--- config.mk ---
export PLATFORM = ihp-sg13g2
export DESIGN_NAME = rv32im_writeback
export DESIGN_NICKNAME = d
export VERILOG_FILES = /design/src/rtl/rv32im_writeback.sv
export SDC_FILE = /design/constraint.sdc
export NUM_CORES = 1
export LEC_CHECK = 0
export BUFFER_PORTS_ARGS = -buffer_cell sg13g2_buf_4
export CORE_MARGIN = 20
export CORE_UTILIZATION = 38
export CTS_CLUSTER_DIAMETER = 120
export DETAILED_ROUTE_END_ITERATION = 10
export GPL_TIMING_DRIVEN = 0
export PLACE_DENSITY = 0.73
export SLEW_MARGIN = 20
export SYNTH_ARGS = -nofsm -noshare
export SYNTH_HDL_FRONTEND = slang
export SYNTH_SLANG_ARGS = --single-unit
--- constraint.sdc ---
create_clock -name clk_i -period 2.92 [get_ports clk_i]
set_clock_uncertainty 0.15 [all_clocks]
set_input_delay 0.146 -clock clk_i [delete_from_list [all_inputs] [get_ports clk_i]]
set_output_delay 0.146 -clock clk_i [all_outputs]
set_load 0.03 [all_outputs]
--- src/rtl/rv32im_writeback.sv ---
// Writeback arbiter for ALU / load / muldiv results, with a forwarding copy of the
// last register-file write and a busy scoreboard for long-latency destinations.
module rv32im_writeback #(
  parameter int unsigned XLEN     = 32,
  parameter int unsigned REG_BITS = 5
) (
  input  logic                clk_i,
  input  logic                reset_n_i,
  input  logic                alu_valid_i,
  input  logic [REG_BITS-1:0] alu_rd_i,
  input  logic [XLEN-1:0]     alu_data_i,
  input  logic                load_valid_i,
  input  logic [REG_BITS-1:0] load_rd_i,
  input  logic [XLEN-1:0]     load_data_i,
  output logic                load_ready_o,
  input  logic                muldiv_valid_i,
  input  logic [REG_BITS-1:0] muldiv_rd_i,
  input  logic [XLEN-1:0]     muldiv_data_i,
  output logic                muldiv_ready_o,
  input  logic                issue_i,
  input  logic [REG_BITS-1:0] issue_rd_i,
  input  logic [REG_BITS-1:0] rs1_addr_i,
  input  logic [REG_BITS-1:0] rs2_addr_i,
  input  logic [REG_BITS-1:0] chk_rd_i,
  output logic                hazard_o,
  output logic                write_o,
  output logic [REG_BITS-1:0] rd_addr_o,
  output logic [XLEN-1:0]     data_o,
  output logic                fwd_valid_o,
  output logic [REG_BITS-1:0] fwd_addr_o,
  output logic [XLEN-1:0]     fwd_data_o
);

  localparam int unsigned NREGS = 2 ** REG_BITS;

  logic [NREGS-1:0]    busy;
  logic [NREGS-1:0]    busy_next;
  logic                sel_acc;
  logic                sel_long;
  logic [REG_BITS-1:0] sel_rd;
  logic [XLEN-1:0]     sel_data;

  assign load_ready_o   = !alu_valid_i;
  assign muldiv_ready_o = !alu_valid_i && !load_valid_i;

  assign hazard_o = busy[rs1_addr_i] | busy[rs2_addr_i] | busy[chk_rd_i];

  // Fixed priority; the ready outputs above encode the same ordering.
  always_comb begin
    sel_acc  = 1'b0;
    sel_long = 1'b0;
    sel_rd   = '0;
    sel_data = '0;
    if (alu_valid_i) begin
      sel_acc  = 1'b1;
      sel_rd   = alu_rd_i;
      sel_data = alu_data_i;
    end else if (load_valid_i) begin
      sel_acc  = 1'b1;
      sel_long = 1'b1;
      sel_rd   = load_rd_i;
      sel_data = load_data_i;
    end else if (muldiv_valid_i) begin
      sel_acc  = 1'b1;
      sel_long = 1'b1;
      sel_rd   = muldiv_rd_i;
      sel_data = muldiv_data_i;
    end
  end

  // Set is applied after clear so a back-to-back reissue keeps the register pending.
  always_comb begin
    busy_next = busy;
    if (sel_long && (sel_rd != '0)) busy_next[sel_rd] = 1'b0;
    if (issue_i && (issue_rd_i != '0)) busy_next[issue_rd_i] = 1'b1;
    busy_next[0] = 1'b0;
  end

  always_ff @(posedge clk_i) begin
    if (!reset_n_i) begin
      write_o     <= 1'b0;
      rd_addr_o   <= '0;
      data_o      <= '0;
      fwd_valid_o <= 1'b0;
      fwd_addr_o  <= '0;
      fwd_data_o  <= '0;
      busy        <= '0;
    end else begin
      fwd_valid_o <= write_o;
      fwd_addr_o  <= rd_addr_o;
      fwd_data_o  <= data_o;
      write_o     <= sel_acc && (sel_rd != '0);
      if (sel_acc) begin
        rd_addr_o <= sel_rd;
        data_o    <= sel_data;
      end
      busy <= busy_next;
    end
  end

endmodule

# After elaboration in Yosys (flattened, before gate mapping)
# Cells that the tools add are included.
[op_classes]
bitwise = 5
n_mux = 22
n_lt_le_gt_ge = 7
n_reduce_logical = 10
[op_table]
columns = ["op", "count"]
rows = [
  ["$mux W32", 5],
  ["$and A32 B32 Y32", 1],
  ["$not A32 Y32", 1],
  ["$or A32 B32 Y32", 1],
  ["$lt A5 B6 Y1 const B", 5],
  ["$bmux W1 S5", 3],
  ["$mux W5", 3],
  ["$demux W1 S5", 2],
  ["$ge A5 B1 Y1 const B", 2],
  ["$reduce_bool A5 Y1", 2],
  ["$mux W1", 9],
  ["$logic_and A1 B1 Y1", 6],
  ["$logic_not A1 Y1", 2],
  ["$or A1 B1 Y1", 2],
]
[word_totals]
out_inout_bits = 79
input_bits = 137
ff_bits = 108

# Longest topological paths before layout
# Gate-level depths: netlist of the first run.
[logic_depth]
word_depth = 12
mapped_depth = 8
mapped_depth_nobuf = 5

# Least setup slack after synthesis of the first run
# OpenSTA, ideal clock, no wires.
[synth_timing]
path_type = "input -> output"
from = "input rs2_addr_i[0]"
to = "output hazard_o"
path_stages = 6
path_buffers = 1
path_slack_ns = 1.459
arrival_ns = 1.165
cell_sequence = "buf_1 mux4_1 nand3b_1 nand2_1 nor4_1 nand4_1"
[synth_via]
elab_chain_len = 4
[synth_lines]
columns = ["item", "line_no", "source"]
rows = [
  ["from (decl)", "23", "input logic [REG_BITS-1:0] rs2_addr_i,"],
  ["$bmux W1 S5", "46", "assign hazard_o = busy[rs1_addr_i] | busy[rs2_addr_i] | busy[chk_rd_i];"],
  ["$mux W1 (implied by the code)", "46", ""],
  ["$or A1 B1 Y1 (2 in series)", "46", ""],
  ["to (decl)", "25", "output logic hazard_o,"],
]
# No other way between the ends. The select of a mux whose other input is x is not followed.

# Worst setup path in the final report of the first run
[layout_timing]
from = "input alu_valid_i"
to = "register data_o[30]"
[layout_via]
elab_chain_len = 1
word_cells_on_any_way = 2
cone_classes = "mux (2)"
[layout_lines]
columns = ["item", "line_no", "source"]
rows = [
  ["from (decl)", "9", "input logic alu_valid_i,"],
  ["$mux W32 or $mux W1 (tied branches)", "54", "if (alu_valid_i) begin"],
  ["to (signal assigned)", "95", "data_o <= sel_data;"],
  ["to (decl)", "28", "output logic [XLEN-1:0] data_o,"],
]
# Several ways; a longest one is shown, not always the timed one.
# A chain may end at the register's enable or synchronous reset.

==> summary.md, run 1 <==
| Metric | Value |
|---|---|
| Ys Warns | 1 |
| FF+latch count, synth | roughly 110 |
| Unique masters post-synth | 35 |
| Xor-xnor portion of the synthesized cell area | 0% |
| Critical R2R Capture | data_o[30]$_SDFFE_PN0P_ |
| Initial antenna violation count | 0 |
| Unrepaired setup endpoints after global routing | false |
| Comb pwr share | around 15% |
| Estimated wirelength of the detail-placed design | between 20000 and 30000 microns |
| Final antenna diode count | 0 |
| Aggregate global-route resource usage | approximately 9.9% |
| Count of unresolved DRC violations after routing | 0 |
| Type of element launching the critical path | input port |
| Cell seen most often among critical-path stages | buf_1 |
| Number of tap cells inserted | 0 |
| CTS sink count | around 110 |
| Share of total power in sequential cells | 53.5% |
| Die Wd | just over 200 microns |
| Final wirelength | between 30000 and 40000 microns |
| Portion of total power attributed to the clock network | between 30% and 40% |
| Combinational family with the most area after synthesis | simple AND/OR/NAND/NOR gates |
| Category of the worst setup path capture point | register |
| Worst skew pair latency | a little under 300 ps |
| Finish-stage setup viols | 0 |
| Number of CTS-inserted buffers | 17 |
| Number of placed I/O pins | roughly 220 |
| Avg WL per Cell | about 31 microns |
| Fraction of power spent switching nets | a little under a fifth |
| Share of cell area taken by muxes after synthesis | ~8.3% |
| WHS | between 8 and 9 ps |
| Initial DRC count | around 330 |
| Core region area | between 0.02 and 0.03 sq mm |
| Worst hold path class | input port to register |
| Mean Syn Cell Area | between 15 and 20 sq um |
| Hold EP | data_o[27]$_SDFFE_PN0P_ |
| Switching power of the nets | a little over 700 uW |
| Cell-by-cell listing of the critical path | buf_8, buf_1, buf_4, buf_1, nor3_1, buf_2, buf_1, buf_2, buf_1, a22oi_1, o21ai_1, dlygate4sd3_1, and2_1 |
| WP data required | between 2000 and 3000 ps |
| Worst Path Class, Setup | input port to register |
| Least-Margin Pin Slew | roughly 490 ps |
| Count of input and output buffers | between 200 and 250 |
| Maximum number of pins on one net before global-route repair | 17 |
| Compound-gate portion of the synthesized area | about 17% |
| Wire length of the first global-routing pass | roughly 47000 microns |
| Most used cells in the layout excluding fill and tap cells | buf_4 (202), dfrbpq_1 (107), tiehi (107) |
| Int Pwr | approximately 3200 uW |
| Leakage power figure | approximately 0.81 uW |
| Post-route cell area | ~0.016 sq mm |
| Setup slack of the worst register-to-register path | about 1800 ps |
| Basic-gate share of the synthesized area counting and, or, nand and nor cells | between 20% and 30% |
| Clock period minus final worst setup slack | 2100 ps |
| Overall via count from detail_route | 6069 |
| Worst-case vdd ir drop | 6.40 mV |
| Die outline area | ~0.043 sq mm |
| Pwr/cell area | ~240 mW/mm^2 |
| Maximum clock frequency | 476 MHz |
| Biggest fanout along the worst timing path | 8 |
| Max-Cap Viols | 0 |
| Status | finished, violations left |
| Number of max-slew violations in the final report | 0 |
| Netlist area before placement | ~0.011 sq mm |
| Gpl congestion | roughly 0.6 |
| Nets@finish | between 1k and 1.5k |
| Sequential fraction of the synthesis area | between 40% and 50% |
| Clock transition at the register clock pins on the worst setup and hold paths after CTS | 30 ps |
| Remaining antenna violation count after routing | 0 |
| Area Growth Syn to Fin | 53.3% |
| Initial cell density of the core | 39.1% |
| Number of cells on the worst reg-to-reg path | 4 |
| Number of cells traversed by the worst hold path | 4 |
| Max incr delay on CP | approximately 410 ps |
| Origin of the worst min-delay path | muldiv_data_i[27] |
| PostCTS Resize Cnt | 0 |
| Pre-Repair DR Iteration Count | 5 |
| Ratio of final minimum period to clock period | between 70% and 80% |
| Accumulated negative setup slack | 0 ps |
| Gate Count Post-Synth | 610 |
| Deepest level of the CTS H-tree | 4 |
| Most common library cell in the layout ignoring fill and taps | buf_4 |
| Ratio of cells with drive above 1 in the final layout | between 20% and 30% |
| Area after DPL | between 0.01 and 0.015 sq mm |
| Die Y | ~210 microns |
| CP max-delay cell | dlygate4sd3_1 |
| Worst-case clock buffer depth | 2 |
| Setup repair bufs after CTS | 0 |
| Normalized max-slew margin | 80.5% |
| CTS tree | built |
| Number of global-route vias before repair | about 6.1k |
| Final Hold Fails | 0 |
| Clk Tree Root Cell | buf_8 |
| Failing checks | max-fanout violations |
| Grt total ovfl | 0 |
| Hold-fix buffers at CTS | 56 |
| Arrival time of data at the critical path endpoint | about 2100 ps |
| Floorplan row count | between 40 and 50 |
| Launching point of the worst reg2reg path | data_o[30]$_SDFFE_PN0P_ |
| Via density per instance | about 5.9 |
| Max-fanout violation count | 1 |
final cells by class:
cell class	instances	area (sq um)
Clock inverter	5	27.2
Clock buffer	17	749
Sequential cell	107	5240
Timing Repair Buffer	296	4120
Buffer	54	490
Multi-Input combinational cell	440	4840
Fill cell	1410	10900
Inverter	8	45.4
Tie cell	107	777
worst max-delay path: cells and delay by family:
kind            cells  cell delay, ps
compound gates      2             200
buf+inv             9            1560
simple gates        2             220
how the worst max path moves through the flow:
stage,end,start
after floorplan,hazard_o,rs2_addr_i[0]
final,data_o[30]$_SDFFE_PN0P_,alu_valid_i
after detailed placement,data_o[16]$_SDFFE_PN0P_,alu_valid_i
after global placement,hazard_o,rs2_addr_i[0]
after global routing,data_o[30]$_SDFFE_PN0P_,alu_valid_i
after CTS,data_o[23]$_SDFFE_PN0P_,alu_valid_i
registers in the layout, indices dropped and copies added, names as in the netlist:
name	count
busy	31
data_o	32
fwd_addr_o	5
fwd_data_o	32
fwd_valid_o	1
rd_addr_o	5
write_o	1
power groups by stage:
stage / sequential [uW] / combinational [uW] / clock [uW]
after floorplan: 2140 / 205 / 0
after global placement: 2100 / 480 / 0
after detailed placement: 2100 / 498 / 0
after CTS: 2080 / 560 / 1260
after global routing: 2090 / 605 / 1310
final: 2080 / 568 / 1240
Yosys cell counts (all sizes together):
cell type  count  area (sq um)
dfrbpq       107          5240
and2          79           717
a22oi         71           770
o21ai         55           499
buf           54           490
nand2         43           316
nor2          33           240
a21oi         31           287
mux4          19           724
nand2b        13           118
nor2b         13           118
a21o          10           129
nor3          10          98.0
nor4          10           120
mux2           9           163
a221oi         8           116
inv            8          45.4
nand3          8          72.6
and3           7          88.9
nand4          7          76.2
and4           6          87.1
nand3b         6          76.2
or3            1          12.7
or4            1          14.5
tiehi          1          7.26
metrics by stage:
stage	power (uW)	cells	utilization (%)	setup WS, ps
after floorplan	2350	716	-	1460
after global placement	2580	917	52.7	1380
after detailed placement	2600	955	53.7	918
after CTS	3910	1033	60.0	905
after global routing	4010	1034	60.0	688
final	3890	1034	60.0	819
metal layers:
metal	up-vias	global-route usage, %	wire length (microns)
Metal5	-	0	0
Metal1	3062	-	-
Metal2	2794	25.5	17300
Metal4	0	0.230	1400
Metal3	213	14.9	13300
cell families (layout without fill, tap and decap cells):
logic type / after synthesis / after routing
other: 1 / 107
AO/OA/AOI/OAI: 175 / 175
flip-flops: 107 / 107
buffers and inverters: 62 / 380
multiplexers: 28 / 28
AND/OR/NAND/NOR: 237 / 237
Power figures use the tool's default switching activity.
==> inputs of run 2 (changes only) <==
--- a/config.mk
+++ b/config.mk
@@ -5,13 +5,14 @@
 export SDC_FILE = /design/constraint.sdc
 export NUM_CORES = 1
 export LEC_CHECK = 0
+export ABC_AREA = 1
 export BUFFER_PORTS_ARGS = -buffer_cell sg13g2_buf_4
 export CORE_MARGIN = 20
 export CORE_UTILIZATION = 38
 export CTS_CLUSTER_DIAMETER = 120
 export DETAILED_ROUTE_END_ITERATION = 10
 export GPL_TIMING_DRIVEN = 0
-export PLACE_DENSITY = 0.73
+export PLACE_DENSITY = 0.75
 export SLEW_MARGIN = 20
 export SYNTH_ARGS = -nofsm -noshare
 export SYNTH_HDL_FRONTEND = slang
==> constraint.sdc (replaced) <==
create_clock -name clk_i -period 1.9 [get_ports clk_i]
set_clock_uncertainty 0.15 [all_clocks]
set_input_delay 0.095 -clock clk_i [delete_from_list [all_inputs] [get_ports clk_i]]
set_output_delay 0.095 -clock clk_i [all_outputs]
set_load 0.03 [all_outputs]
==> summary.md, run 2 <==
| Metric | Value |
|---|---|
| Avg WL per Cell | 27.6 microns (was 30.9 microns) |
| Number of cells traversed by the worst hold path | 4 (unchanged) |
| Number of CTS-inserted buffers | 17 (unchanged) |
| Worst hold path class | input port to register (unchanged) |
| Category of the worst setup path capture point | register (unchanged) |
| Max-Cap Viols | 0 (unchanged) |
| Pwr/cell area | 355 mW/mm^2 (was 239 mW/mm^2) |
| WHS | 10.2 ps (was 8.65 ps) |
| Number of fillers in the final layout | 1415 (was 1410) |
| WP data required | 1930 ps (was 2950 ps) |
| Worst Path Class, Setup | input port to register (unchanged) |
| Sequential fraction of the synthesis area | 48.4% (was 49.3%) |
| FF+latch count, synth | 107 (unchanged) |
| Aggregate global-route resource usage | 10.3% (was 9.85%) |
| Unrepaired setup endpoints after global routing | false (unchanged) |
| Remaining antenna violation count after routing | 0 (unchanged) |
| Nets@finish | 1374 (was 1168) |
| Setup slack of the worst register-to-register path | 800 ps (was 1780 ps) |
| End-of-flow core utilization | 62.1% (was 60.0%) |
| Mean Syn Cell Area | 13.8 sq um (was 17.4 sq um) |
| Most frequent cell after synthesis | nand2_1 (was dfrbpq_1) |
| Clock period minus final worst setup slack | between 1500 and 2000 ps |
| Count of input and output buffers | 207 (was 201) |
| Post-synth top area cell | dfrbpq_1 (unchanged) |
| Failing checks | max-fanout violations (unchanged) |
| Initial DRC count | 413 (was 331) |
| Clock transition at the register clock pins on the worst setup and hold paths after CTS | 30 ps (about the same) |
| Ratio of final minimum period to clock period | approximately 95% |
| Core region area | 0.0274 sq mm (was 0.0272 sq mm) |
| Most common library cell in the layout ignoring fill and taps | nand2_1 (was buf_4) |
| Gpl congestion | 0.616 (was 0.605) |
| Netlist area before placement | 0.0108 sq mm (was 0.0106 sq mm) |
| Ys Warns | 1 (unchanged) |
| Number of cells on the worst reg-to-reg path | 5 (was 4) |
| Status | finished, violations left (unchanged) |
| Wire length of the first global-routing pass | 50500 microns (was 46600 microns) |
| Registers with the highest flip-flop counts | data_o: 32 flops, fwd_data_o: 32 flops, busy: 31 flops (unchanged) |
| Launching point of the worst reg2reg path | data_o[21]$_SDFFE_PN0P_ (was data_o[30]$_SDFFE_PN0P_) |
| Floorplan row count | 43 (unchanged) |
| Biggest fanout along the worst timing path | 8 (unchanged) |
| Final antenna diode count | 0 (unchanged) |
| Worst skew pair latency | 300 ps (was 290 ps) |
| Estimated wirelength of the detail-placed design | 26900 microns (was 25800 microns) |
| Worst-case clock buffer depth | 2 (unchanged) |
| Ratio of cells with drive above 1 in the final layout | 19.6% (was 23.1%) |
| Arrival time of data at the critical path endpoint | 1830 ps (was 2130 ps) |
| Pre-Repair DR Iteration Count | 4 (was 5) |
| Number of global-route vias before repair | 6785 (was 6149) |
| Top post-synthesis cells by area | dfrbpq_1 (48%), nand2_1 (14%), o21ai_1 (7.6%) (was dfrbpq_1 (49%), a22oi_1 (7.2%), mux4_1 (6.8%)) |
| Normalized max-slew margin | 79.0% (was 80.5%) |
| Finish-stage setup viols | 0 (unchanged) |
| Type of element launching the critical path | input port (unchanged) |
| Die Y | 209 microns (was 207 microns) |
| Die Wd | 209 microns (was 207 microns) |
| Most common flop cell mapped by yosys | dfrbpq_1 (unchanged) |
| Overall via count from detail_route | 6977 (was 6069) |
| Worst-case vdd ir drop | 14.3 mV (was 6.40 mV) |
| Die outline area | 0.0436 sq mm (was 0.0430 sq mm) |
| Critical R2R Capture | data_o[21]$_SDFFE_PN0P_ (was data_o[30]$_SDFFE_PN0P_) |
| CTS tree | built (unchanged) |
| Post-route cell area | 0.0170 sq mm (was 0.0163 sq mm) |
| Accumulated negative setup slack | 0 ps (unchanged) |
| Max-fanout violation count | 1 (unchanged) |
| Hold EP | rd_addr_o[4]$_SDFFE_PN0P_ (was data_o[27]$_SDFFE_PN0P_) |
| Gate Count Post-Synth | 785 (was 610) |
| Initial antenna violation count | 0 (unchanged) |
| List of most frequent post-synthesis cells | nand2_1 (212), dfrbpq_1 (107), inv_1 (93), o21ai_1 (91), nand3_1 (80) (was dfrbpq_1 (107), and2_1 (79), a22oi_1 (71), o21ai_1 (55), nand2_1 (42)) |
| Yosys top cell area share | 48.4% (was 49.3%) |
| Clk Tree Root Cell | buf_8 (unchanged) |
| Grt total ovfl | 0 (unchanged) |
| CTS sink count | 107 (unchanged) |
| Origin of the worst min-delay path | alu_rd_i[4] (was muldiv_data_i[27]) |
| Via density per instance | 5.63 (was 5.87) |
| Area after DPL | 0.0149 sq mm (was 0.0146 sq mm) |
| Maximum clock frequency | between 500 and 600 MHz |
| Unique masters post-synth | 23 (was 35) |
| Initial cell density of the core | 39.5% (was 39.1%) |
| Maximum number of pins on one net before global-route repair | 17 (unchanged) |
| Final wirelength | 34200 microns (was 32000 microns) |
| Overall power of the completed layout | 6040 uW (was 3890 uW) |
| Deepest level of the CTS H-tree | 4 (unchanged) |
| Number of max-slew violations in the final report | 0 (unchanged) |
| Number of tap cells inserted | 0 (unchanged) |
| Leakage power figure | 0.788 uW (was 0.813 uW) |
| Count of unresolved DRC violations after routing | 0 (unchanged) |
| PostCTS Resize Cnt | 0 (unchanged) |
| Final Hold Fails | 0 (unchanged) |
| Most used cells in the layout excluding fill and tap cells | nand2_1 (212), buf_4 (208), dfrbpq_1 (107), tiehi (107), inv_1 (98) (was buf_4 (202), dfrbpq_1 (107), tiehi (107)) |
| Area Growth Syn to Fin | 56.9% (was 53.3%) |
| Number of placed I/O pins | 216 (unchanged) |
| Least-Margin Pin Slew | 526 ps (was 488 ps) |
-- run 2: logic make-up after synthesis --
kind of cell           Yosys count  share of synthesized area, %
and+or+nand+nor                357                          26.5
AOI/OAI and AO/OA              173                          16.2
buffers and inverters          147                          8.83
DFF                            107                          48.4
other                            1                        0.0670
-- run 2: metal layers --
layer	up-vias	wire length [microns]	GRT usage, %
Metal2	3163	17100	26.4
Metal3	328	14500	15.6
Metal4	2	2540	0.614
Metal1	3484	-	-
Metal5	-	2	0
-- run 2: area by class of cell --
type,count,area (sq um),area share [%]
repair buffers,327,4620,27.2
multi-input cells,530,4620,27.2
plain buffers,49,414,2.43
clock inverters,5,27.2,0.160
inverters,98,543,3.19
flip-flops and latches,107,5240,30.8
tie cells,107,777,4.57
clock buffers,17,749,4.41
-- run 2: critical path, cell delays in order --
cell,delay [ps]
dlygate4sd3_1,360
buf_1,100
buf_1,110
buf_1,200
buf_1,150
buf_1,210
o21ai_1,80
o21ai_1,120
dlygate4sd3_1,400
-- run 2: worst max path at each step --
| stage | from | end |
|---|---|---|
| 2_1_floorplan | chk_rd_i[2] | hazard_o |
| 5_1_grt | alu_valid_i | data_o[18]$_SDFFE_PN0P_ |
| 3_3_place_gp | chk_rd_i[2] | hazard_o |
| 6_report | reset_n_i | data_o[21]$_SDFFE_PN0P_ |
| 4_1_cts | reset_n_i | data_o[7]$_SDFFE_PN0P_ |
| 3_5_place_dp | alu_valid_i | data_o[14]$_SDFFE_PN0P_ |
-- run 2: power by group --
part           switching (uW)  total, uW  internal, uW
logic                     462        915           452
clock network             650       1920          1270
registers                34.8       3210          3170
total                    1150       6040          4890
-- run 2: timing repair --
item | 4_1_cts | 5_1_grt
setup buffers | 0 | 0
setup endpoints to repair | 0 | 0
hold buffers | 82 | 0
endpoints found under the hold margin | 68 | 0
-- run 2: per-stage QoR --
stage / setup WS [ps] / instances
5_1_grt: 2.85 / 1240
6_report: 95.6 / 1240
3_5_place_dp: 230 / 1136
2_1_floorplan: 677 / 891
3_3_place_gp: 489 / 1098
4_1_cts: 117 / 1240
==> inputs of run 3 (changes only) <==
--- a/config.mk
+++ b/config.mk
@@ -13,6 +13,7 @@
 export DETAILED_ROUTE_END_ITERATION = 10
 export GPL_TIMING_DRIVEN = 0
 export PLACE_DENSITY = 0.75
+export RECOVER_POWER = 25
 export SLEW_MARGIN = 20
 export SYNTH_ARGS = -nofsm -noshare
 export SYNTH_HDL_FRONTEND = slang
==> summary.md, run 3 (synthesized netlist as in run 2, its figures left out) <==
| Metric | Value |
|---|---|
| Status | finished, violations left (unchanged) |
| Failing checks | max-fanout violations (unchanged) |
| Unrepaired setup endpoints after global routing | false (unchanged) |
| Number of CTS-inserted buffers | 17 (unchanged) |
| Worst skew pair latency | 300 ps (about the same) |
| Category of the worst setup path capture point | register (unchanged) |
| Detailed-routed wire length on Metal4 | 2280 microns (was 2540 microns) |
| End-of-flow core utilization | 61.0% (was 62.1%) |
| Wire length of the first global-routing pass | 50500 microns (unchanged) |
| Final wirelength | 34200 microns (about the same) |
| Worst-case clock buffer depth | 2 (unchanged) |
| Post-route cell area | 0.0167 sq mm (was 0.0170 sq mm) |
| Overall via count from detail_route | 7029 (was 6977) |
| Clk Tree Root Cell | buf_8 (unchanged) |
| Number of global-route vias before repair | 6785 (unchanged) |
| Share of total power in sequential cells | 53.3% (was 53.1%) |
| Post-route setup slack | 76.9 ps (was 95.6 ps) |
| Hold-fix buffers at CTS | 82 (unchanged) |
| CTS tree | built (unchanged) |
| Avg WL per Cell | 27.6 microns (about the same) |
| WP data required | 1920 ps (was 1930 ps) |
| Estimated wirelength of the detail-placed design | 26900 microns (unchanged) |
| Comb pwr share | 14.8% (was 15.1%) |
| Maximum clock frequency | 549 MHz (was 554 MHz) |
| Pwr/cell area | 360 mW/mm^2 (was 355 mW/mm^2) |
| Most used cells in the layout excluding fill and tap cells | nand2_1 (212), buf_4 (169), buf_1 (121) (was nand2_1 (212), buf_4 (208), dfrbpq_1 (107), tiehi (107), inv_1 (98)) |
| Clock transition at the register clock pins on the worst setup and hold paths after CTS | 30 ps (about the same) |
| Number of fillers in the final layout | 1448 (was 1415) |
| Setup repair bufs after CTS | 0 (unchanged) |
| Core region area | 0.0274 sq mm (unchanged) |
| Post-Place Cells | 1136 (unchanged) |
| Ratio of cells with drive above 1 in the final layout | 16.5% (was 19.6%) |
| Int Pwr | 4860 uW (was 4890 uW) |
| Worst hold path class | input port to register (unchanged) |
| PostCTS Resize Cnt | 0 (unchanged) |
| Area Growth Syn to Fin | 54.3% (was 56.9%) |
| Number of placed I/O pins | 216 (unchanged) |
| Worst Path Class, Setup | input port to register (unchanged) |
| Switching power of the nets | 1150 uW (about the same) |
| Worst-case setup slack after placement | 230 ps (unchanged) |
| Biggest fanout along the worst timing path | 8 (unchanged) |
| Initial cell density of the core | 39.5% (unchanged) |
| Maximum number of pins on one net before global-route repair | 17 (unchanged) |
| Gpl congestion | 0.616 (unchanged) |
| Via density per instance | 5.67 (was 5.63) |
| Max-fanout violation count | 1 (unchanged) |
| Final Non-Filler Cells | 1240 (unchanged) |
| Die Y | 209 microns (unchanged) |
| Arrival time of data at the critical path endpoint | 1850 ps (was 1830 ps) |
| Ratio of final minimum period to clock period | 96.0% (was 95.0%) |
| Worst-case vdd ir drop | 14.3 mV (about the same) |
| Count of input and output buffers | 207 (unchanged) |
| Fraction of power spent switching nets | 19.1% (was 19.0%) |
| Die Wd | 209 microns (unchanged) |
| Max-Cap Viols | 0 (unchanged) |
| Final Hold Fails | 0 (unchanged) |
| Initial DRC count | 444 (was 413) |
| Metal2 routed wirelength after detailed routing | 17300 microns (was 17100 microns) |
| Leakage power figure | 0.795 uW (was 0.788 uW) |
| Finish-stage setup viols | 0 (unchanged) |
| Floorplan row count | 43 (unchanged) |
| Nets@finish | 1374 (unchanged) |
| Most common library cell in the layout ignoring fill and taps | nand2_1 (unchanged) |
| Remaining antenna violation count after routing | 0 (unchanged) |
| Grt total ovfl | 0 (unchanged) |
| Setup slack of the worst register-to-register path | 800 ps (about the same) |
| Normalized max-slew margin | 78.4% (was 79.0%) |
| Pre-Repair DR Iteration Count | 5 (was 4) |
| Area after DPL | 0.0149 sq mm (unchanged) |
| Deepest level of the CTS H-tree | 4 (unchanged) |
| Die outline area | 0.0436 sq mm (unchanged) |
| Least-Margin Pin Slew | 541 ps (was 526 ps) |
| Number of tap cells inserted | 0 (unchanged) |
| Type of element launching the critical path | input port (unchanged) |
| CTS sink count | 107 (unchanged) |
| Clock period minus final worst setup slack | 1820 ps (was 1800 ps) |
| Final antenna diode count | 0 (unchanged) |
| Wire length on Metal3 | 14600 microns (was 14500 microns) |
| Registers with the highest flip-flop counts | data_o: 32 flops, fwd_data_o: 32 flops, busy: 31 flops (unchanged) |
| Number of max-slew violations in the final report | 0 (unchanged) |
| Aggregate global-route resource usage | 10.3% (unchanged) |
| Portion of total power attributed to the clock network | 32.0% (was 31.8%) |
| Count of unresolved DRC violations after routing | 0 (unchanged) |
| Accumulated negative setup slack | 0 ps (unchanged) |
| Initial antenna violation count | 0 (unchanged) |
run 3: cell count changes in the layout (fill, tap and decap cells not counted):
cell,delta
buf_1,+39
buf_4,-39
run 3: metrics by stage:
step	power (uW)	hold WS, ps
2_1_floorplan	3600	107
3_3_place_gp	3980	112
3_5_place_dp	4010	114
4_1_cts	6060	3.07
5_1_grt	6200	8.84
6_report	6020	11.6
run 3: routing by layer:
layer	GRT usage [%]	share of wire (%)	up-vias
Metal5	0	0	-
Metal4	0.614	6.7	0
Metal3	15.6	43	294
Metal2	26.4	51	3252
Metal1	-	-	3483
run 3: power by group through the flow:
stage	clock, uW	combinational (uW)	sequential, uW
after floorplan	0	285	3320
after global placement	0	747	3230
after detailed placement	0	774	3230
after CTS	1950	901	3210
after global routing	2030	955	3210
final	1920	889	3200
run 3: final cells by class:
cell class | instances | area, sq um | area share (%)
Sequential cell | 107 | 5240 | 31.4
Multi-Input combinational cell | 530 | 4620 | 27.7
Timing Repair Buffer | 327 | 4340 | 25.9
Tie cell | 107 | 777 | 4.65
Clock buffer | 17 | 749 | 4.48
Inverter | 98 | 543 | 3.25
Buffer | 49 | 414 | 2.48
Clock inverter | 5 | 27.2 | 0.163
run 3: path summary, 6_finish.rpt:
check,startpoint,cells past startpoint,endpoint
min reg2reg,write_o$_SDFF_PN0_,2,fwd_valid_o$_SDFF_PN0_
min,alu_rd_i[4],4,rd_addr_o[4]$_SDFFE_PN0P_
max reg2reg,data_o[21]$_SDFFE_PN0P_,5,data_o[21]$_SDFFE_PN0P_
max,reset_n_i,9,data_o[5]$_SDFFE_PN0P_
run 3: worst max-delay path, cell delays in order:
cell,delay (ps)
dlygate4sd3_1,360
buf_1,100
buf_1,110
buf_1,210
buf_1,150
buf_1,200
o21ai_1,90
o21ai_1,130
dlygate4sd3_1,410
